<file path="src/rtl/data_mem_arb_pkg.sv">
// rtl/data_mem_arb_pkg.sv - shared defaults and enums for the data memory arbiter
//
// Holds the default memory geometry, the lock burst limit, the arbiter state
// encoding and the owner encoding used by data_mem_arbiter and arb_rr_pick.
package data_mem_arb_pkg;

  localparam int ADDR_W_DEF   = 4;
  localparam int DATA_W_DEF   = 16;
  localparam int LOCK_MAX_DEF = 4;

  typedef enum logic {
    ARB    = 1'b0,
    LOCK_B = 1'b1
  } arb_state_e;

  typedef enum logic {
    OWN_A = 1'b0,
    OWN_B = 1'b1
  } owner_e;

endpackage

</file>
<file path="src/rtl/arb_rr_pick.sv">
// rtl/arb_rr_pick.sv - two-way round-robin pick
//
// Ports:
//   req_a, req_b  requests from port A and port B
//   last_owner    port granted most recently
//   owner         selected port (meaningful only when valid is high)
//   valid         at least one request present
module arb_rr_pick
  import data_mem_arb_pkg::*;
(
  input  logic   req_a,
  input  logic   req_b,
  input  owner_e last_owner,
  output owner_e owner,
  output logic   valid
);

  always_comb begin
    valid = req_a | req_b;
    if (req_a && req_b) begin
      // Conflict: the port that did not win last time goes first.
      owner = (last_owner == OWN_A) ? OWN_B : OWN_A;
    end else if (req_a) begin
      owner = OWN_A;
    end else begin
      owner = OWN_B;
    end
  end

endmodule

</file>
<file path="src/rtl/data_mem_arbiter.sv">
// rtl/data_mem_arbiter.sv - two-port round-robin arbiter in front of a data memory
//
// Optional feature macro: ARB_LOCK_EN (adds b_lock and the LOCK_B burst state).
//
// Ports:
//   Clk, Rst                    clock, synchronous active-high reset
//   a_req/a_we/a_addr/a_wdata   port A (CPU) request, held until a_gnt
//   a_gnt/a_rvalid/a_rdata      port A grant, read-valid pulse, read data
//   b_*                         port B (loader/DMA), same meaning as port A
//   b_lock                      (ARB_LOCK_EN only) B asks to keep ownership
//   mem_we/mem_addr/mem_wdata   memory write strobe, address, write data
//   mem_rdata                   combinational memory read data
module data_mem_arbiter
  import data_mem_arb_pkg::*;
#(
  parameter int ADDR_W   = ADDR_W_DEF,
  parameter int DATA_W   = DATA_W_DEF,
  parameter int LOCK_MAX = LOCK_MAX_DEF
) (
  input  logic              Clk,
  input  logic              Rst,
  input  logic              a_req,
  input  logic              a_we,
  input  logic [ADDR_W-1:0] a_addr,
  input  logic [DATA_W-1:0] a_wdata,
  output logic              a_gnt,
  output logic              a_rvalid,
  output logic [DATA_W-1:0] a_rdata,
  input  logic              b_req,
  input  logic              b_we,
  input  logic [ADDR_W-1:0] b_addr,
  input  logic [DATA_W-1:0] b_wdata,
  output logic              b_gnt,
  output logic              b_rvalid,
  output logic [DATA_W-1:0] b_rdata,
`ifdef ARB_LOCK_EN
  input  logic              b_lock,
`endif
  output logic              mem_we,
  output logic [ADDR_W-1:0] mem_addr,
  output logic [DATA_W-1:0] mem_wdata,
  input  logic [DATA_W-1:0] mem_rdata
);

  if (LOCK_MAX < 1) begin : g_lock_max_check
    $error("LOCK_MAX must be at least 1");
  end

  owner_e            last_owner_q;
  owner_e            pick_owner;
  logic              pick_valid;
  logic              a_rvalid_q, b_rvalid_q;
  logic [DATA_W-1:0] a_rdata_q, b_rdata_q;

`ifdef ARB_LOCK_EN
  localparam int CNT_W = $clog2(LOCK_MAX + 1);
  arb_state_e        state_q, state_d;
  logic [CNT_W-1:0]  lock_cnt_q, lock_cnt_d;
`endif

  arb_rr_pick u_pick (
    .req_a      (a_req),
    .req_b      (b_req),
    .last_owner (last_owner_q),
    .owner      (pick_owner),
    .valid      (pick_valid)
  );

  // Grants and lock next-state. Rst forces every grant low so no write or
  // read can be accepted in a reset cycle.
  always_comb begin
    a_gnt = 1'b0;
    b_gnt = 1'b0;
`ifdef ARB_LOCK_EN
    state_d    = state_q;
    lock_cnt_d = lock_cnt_q;
`endif
    if (!Rst) begin
`ifdef ARB_LOCK_EN
      if (state_q == LOCK_B) begin
        b_gnt = b_req;
        if (b_req) begin
          lock_cnt_d = lock_cnt_q + 1'b1;
        end
        if (!b_req || !b_lock || (lock_cnt_d >= CNT_W'(LOCK_MAX))) begin
          state_d    = ARB;
          lock_cnt_d = '0;
        end
      end else begin
        a_gnt = pick_valid && (pick_owner == OWN_A);
        b_gnt = pick_valid && (pick_owner == OWN_B);
        // The entry grant is the first transaction of the locked burst.
        if (b_gnt && b_lock && (LOCK_MAX > 1)) begin
          state_d    = LOCK_B;
          lock_cnt_d = CNT_W'(1);
        end
      end
`else
      a_gnt = pick_valid && (pick_owner == OWN_A);
      b_gnt = pick_valid && (pick_owner == OWN_B);
`endif
    end
  end

  always_comb begin
    mem_we    = 1'b0;
    mem_addr  = '0;
    mem_wdata = '0;
    if (a_gnt) begin
      mem_we    = a_we;
      mem_addr  = a_addr;
      mem_wdata = a_wdata;
    end else if (b_gnt) begin
      mem_we    = b_we;
      mem_addr  = b_addr;
      mem_wdata = b_wdata;
    end
  end

  always_ff @(posedge Clk) begin
    if (Rst) begin
      // OWN_B as last owner makes A win the first conflict.
      last_owner_q <= OWN_B;
      a_rvalid_q   <= 1'b0;
      b_rvalid_q   <= 1'b0;
      a_rdata_q    <= '0;
      b_rdata_q    <= '0;
`ifdef ARB_LOCK_EN
      state_q      <= ARB;
      lock_cnt_q   <= '0;
`endif
    end else begin
      if (a_gnt) begin
        last_owner_q <= OWN_A;
      end else if (b_gnt) begin
        last_owner_q <= OWN_B;
      end
      a_rvalid_q <= a_gnt && !a_we;
      b_rvalid_q <= b_gnt && !b_we;
      if (a_gnt && !a_we) begin
        a_rdata_q <= mem_rdata;
      end
      if (b_gnt && !b_we) begin
        b_rdata_q <= mem_rdata;
      end
`ifdef ARB_LOCK_EN
      state_q    <= state_d;
      lock_cnt_q <= lock_cnt_d;
`endif
    end
  end

  // Outputs read as idle for the whole reset cycle, including a read
  // response that would otherwise land in it.
  assign a_rvalid = a_rvalid_q & ~Rst;
  assign b_rvalid = b_rvalid_q & ~Rst;
  assign a_rdata  = Rst ? '0 : a_rdata_q;
  assign b_rdata  = Rst ? '0 : b_rdata_q;

endmodule

</file>
<file path="config.mk">
export PLATFORM = asap7
export DESIGN_NAME = data_mem_arbiter
export DESIGN_NICKNAME = d
export VERILOG_FILES = /design/src/rtl/data_mem_arb_pkg.sv /design/src/rtl/arb_rr_pick.sv /design/src/rtl/data_mem_arbiter.sv
export SDC_FILE = /design/constraint.sdc
export NUM_CORES = 1
export LEC_CHECK = 0
export BUFFER_PORTS_ARGS = -buffer_cell BUFx2_ASAP7_75t_R
export CELL_PAD_IN_SITES_DETAIL_PLACEMENT = 1
export CELL_PAD_IN_SITES_GLOBAL_PLACEMENT = 1
export CORE_MARGIN = 1
export CORE_UTILIZATION = 30
export CORNER = BC
export DETAILED_ROUTE_END_ITERATION = 10
export PLACE_DENSITY = 0.83
export SLEW_MARGIN = 20
export SYNTH_ARGS = -nofsm -noshare
export SYNTH_HDL_FRONTEND = slang
export SYNTH_SLANG_ARGS = --single-unit
</file>
<file path="constraint.sdc">
# times in ps, capacitances in fF
create_clock -name Clk -period 150 [get_ports Clk]
set_input_delay 15 -clock Clk [delete_from_list [all_inputs] [get_ports Clk]]
set_output_delay 15 -clock Clk [all_outputs]
set_load 1 [all_outputs]
</file>
==> metrics.md <==
| Metric | Value |
|---|---|
| Status | finished, violations left |
| Failing checks | negative setup slack |
| Syn nets | 252 |
| RSZ-0062 raised after global routing | yes |
| Sw frac | 28.5% |
| Post-DR vias/cell | 6.60 |
| Worst skew pair latency | about 40 ps |
| Worst slew margin relative to its limit | ~76% |
| Worst-path maximum fanout | 6 |
| Area leader, netlist | DFFHQNx1 |
| Post-synthesis sequential area ratio | roughly two fifths |
| IO buf count | roughly 120 |
| Placed inst area | 36.4 um2 |
| Die area | 128 um2 |
| Max cap viols | 0 |
| Crit. Startpoint | last_owner_q$_SDFFE_PP1P_ |
| Power Density | 20200 mW/mm2 |
| Crit path DAT | 173 ps |
| Fillers | around 620 |
| Worst-Margin Slew | 78.0 ps |
| Int Power | 0.000588 W |
| Leakage | 25.1 nW |
| Synth unique cells | 17 |
| Comb pwr share | about 26% |
| Gpl congestion | 0.566 |
| All-layer global routing usage | under 10% |
| CP Capture Point | b_gnt |
| H-tree levels | 2 |
| HPWL Detailed | 620 um |
| Final Instance Area | 40.8 um2 |
| Pin count of the biggest net entering global routing | 36 |
| Setup TNS | -940 ps |
| Area of the core | 84.8 um2 |
| Final Routed Wirelength | about 880 um |
| Share of cells above drive strength 1 | 60.4% |
| Die W | 11.3 um |
| Worst vdd ir | 4.56 mV |
| GRT overflow | 0 |
| Initial core utilization | a little under a third |
| Mapped cell area | roughly 26 um2 |
| Row count | 34 |
| Fin. Hold Viols | 0 |
| Pwr Total | 0.000822 W |
| Switch Pwr | 0.000234 W |
| Crit path launch type | register |
| Cts bufs inserted | 5 |
| Clk_skew | 3.07 ps |
| CTS root buf | BUFx2 |
| Worst setup EP type | primary output |
| Reg area | 10.2 um2 |
| Area of the multi-input gates | 14.8 um2 |
| N_diodes | 0 |
| Synth top area share | between 30% and 40% |
| Endpoints failing setup | 40 |
| Highest clock rate | 5.32 GHz |
| Reg2reg end | b_rdata_q[15]$_SDFFE_PP0P_ |
| Routed WL per cell | 2.16 um |
| Post-Syn Instances | 190 |
| Max-slew violation count | 0 |
| Area Growth Syn to Fin | 56.8% |
| Die height | 11.3 um |
| DR pass1 iterations | 2 |
| First-pass GRT wire length | 1.33 mm |
| I/O pin count | 119 |
| Via count | 2681 |
| CTS Buffer Depth | 2 |
| R2R setup slack | -10 ps |
| DRC viols | 0 |
| Final period util | 125% |
| Vias in the first global route | around 2700 |
| Crit Path Category | register to primary output |
| Top post-synthesis cells by area | DFFHQNx1, AO22x1, NOR2x1 |
| R2R depth | 6 |
| DRT iter0 DRCs | 33 |
| CTS tree | done |
| Antenna-violating nets left | 0 |
| Fin nets | 399 |
| Final min period | 188 ps |
| Clock share of power | 28.5% |
| HP Class | input pin to register |
| CP Data Required Time | approximately 140 ps |
| FF+latch count, synth | 35 |
| Num Clock Sinks | 35 |
| Flop pwr share | 45.6% |
| Reg2reg start | last_owner_q$_SDFFE_PP1P_ |
| Mapped Avg Cell Area | 0.137 um2 |
| Synth warn | 1 |
| Util after Layout | 48.1% |
| Clock slew at reported path FFs | 27 ps |
| Final Worst Setup Slack | -37.9 ps |
timing repair:
action | 4_1_cts | 5_1_grt
endpoints found under the setup margin | 33 | 48
gates cloned | 7 | 0
gates resized for setup | 34 | 26
setup buffers | 3 | 3
hold buffers | 16 | 0
pin swaps | 15 | 20
hold endpoints to repair | 30 | 0
cell type report:
class	instances	share of cell area (%)
multi-input cells	133	36.4
repair buffers	156	30.9
well taps	68	4.87
inverters	6	0.859
flip-flops and latches	35	25.0
clock buffers	6	1.47
clock inverters	2	0.429
flip-flops by register name, summed over array words and instances (netlist names):
register and flops:
a_rdata_q 16, a_rvalid_q 1, b_rdata_q 16, b_rvalid_q 1, last_owner_q 1
worst min-delay path by stage:
stage / depth (start not counted) / to / start
4_1_cts: 3 / a_rvalid_q$_SDFF_PP0_ / a_we
2_1_floorplan: 2 / b_rdata_q[0]$_SDFFE_PP0P_ / mem_rdata[0]
3_5_place_dp: 3 / b_rdata_q[2]$_SDFFE_PP0P_ / mem_rdata[2]
6_report: 3 / a_rvalid_q$_SDFF_PP0_ / a_we
5_1_grt: 3 / a_rvalid_q$_SDFF_PP0_ / a_we
3_3_place_gp: 3 / b_rdata_q[0]$_SDFFE_PP0P_ / mem_rdata[0]
cell usage in the layout, fill, tap and decap left out, types with 2 or more instances in the layout:
master / Yosys / final
AND3x1: 17 / 16
AND5x1: 16 / 16
AO211x2: 1 / 2
AO21x1: 17 / 17
AO22x1: 27 / 9
AO22x2: 10 / 28
BUFx2: 15 / 117
BUFx3: 2 / 34
BUFx6f: 3 / 10
DFFHQNx1: 35 / 35
INVx1: 5 / 4
INVx4: 1 / 2
NAND2x1: 3 / 2
NOR2x1: 34 / 34
OA211x2: 1 / 4
per-layer routing:
metal / vias up / global-route usage, % / wire length [um]
M1: 1010 / - / -
M2: 1371 / 17.1 / 298
M3: 214 / 16.4 / 417
M4: 86 / 3.18 / 83
M5: 0 / 4.66 / 78
M6: 0 / 0 / 0
M7: - / 0 / 0
power groups by stage:
stage / clock network (W) / registers (W) / logic (W)
4_1_cts: 0.000235 / 0.000375 / 0.000203
3_5_place_dp: 0 / 0.000389 / 0.000172
5_1_grt: 0.000246 / 0.000376 / 0.000221
6_report: 0.000234 / 0.000375 / 0.000213
3_3_place_gp: 0 / 0.000389 / 0.000169
2_1_floorplan: 0 / 0.000389 / 0.0000947
through the flow:
step | hold WS (ps) | cells | setup WS, ps
after floorplan | 27.0 | 190 | 0.535
after global placement | 40.3 | 371 | -0.800
after CTS | 0.957 | 404 | -38.1
after detailed placement | 40.6 | 371 | -3.13
final | 1.55 | 406 | -37.9
after global routing | 0.494 | 406 | -43.5
Yosys cell counts (all sizes together):
| master | n |
|---|---|
| AND5 | 16 |
| DFFHQN | 35 |
| AO21 | 17 |
| NOR2 | 34 |
| AND3 | 17 |
| AND2 | 2 |
| NAND3 | 1 |
| BUF | 20 |
| INV | 6 |
| AO22 | 37 |
| NAND2 | 3 |
| AO211 | 1 |
| OA211 | 1 |
logic make-up (layout without fill, tap and decap cells):
family	Yosys count	after routing	share of synthesized area, %
buf+inv	26	170	7.74
simple gates	73	73	26.7
flops	35	35	39.3
compound gates	56	60	26.3
critical path, stage by stage (launching register included):
cell and delay (ps):
DFFHQNx1 47, BUFx3 20, OA211x2 29, BUFx3 19, BUFx2 15
No activity file was read; power rests on OpenSTA's default activity.
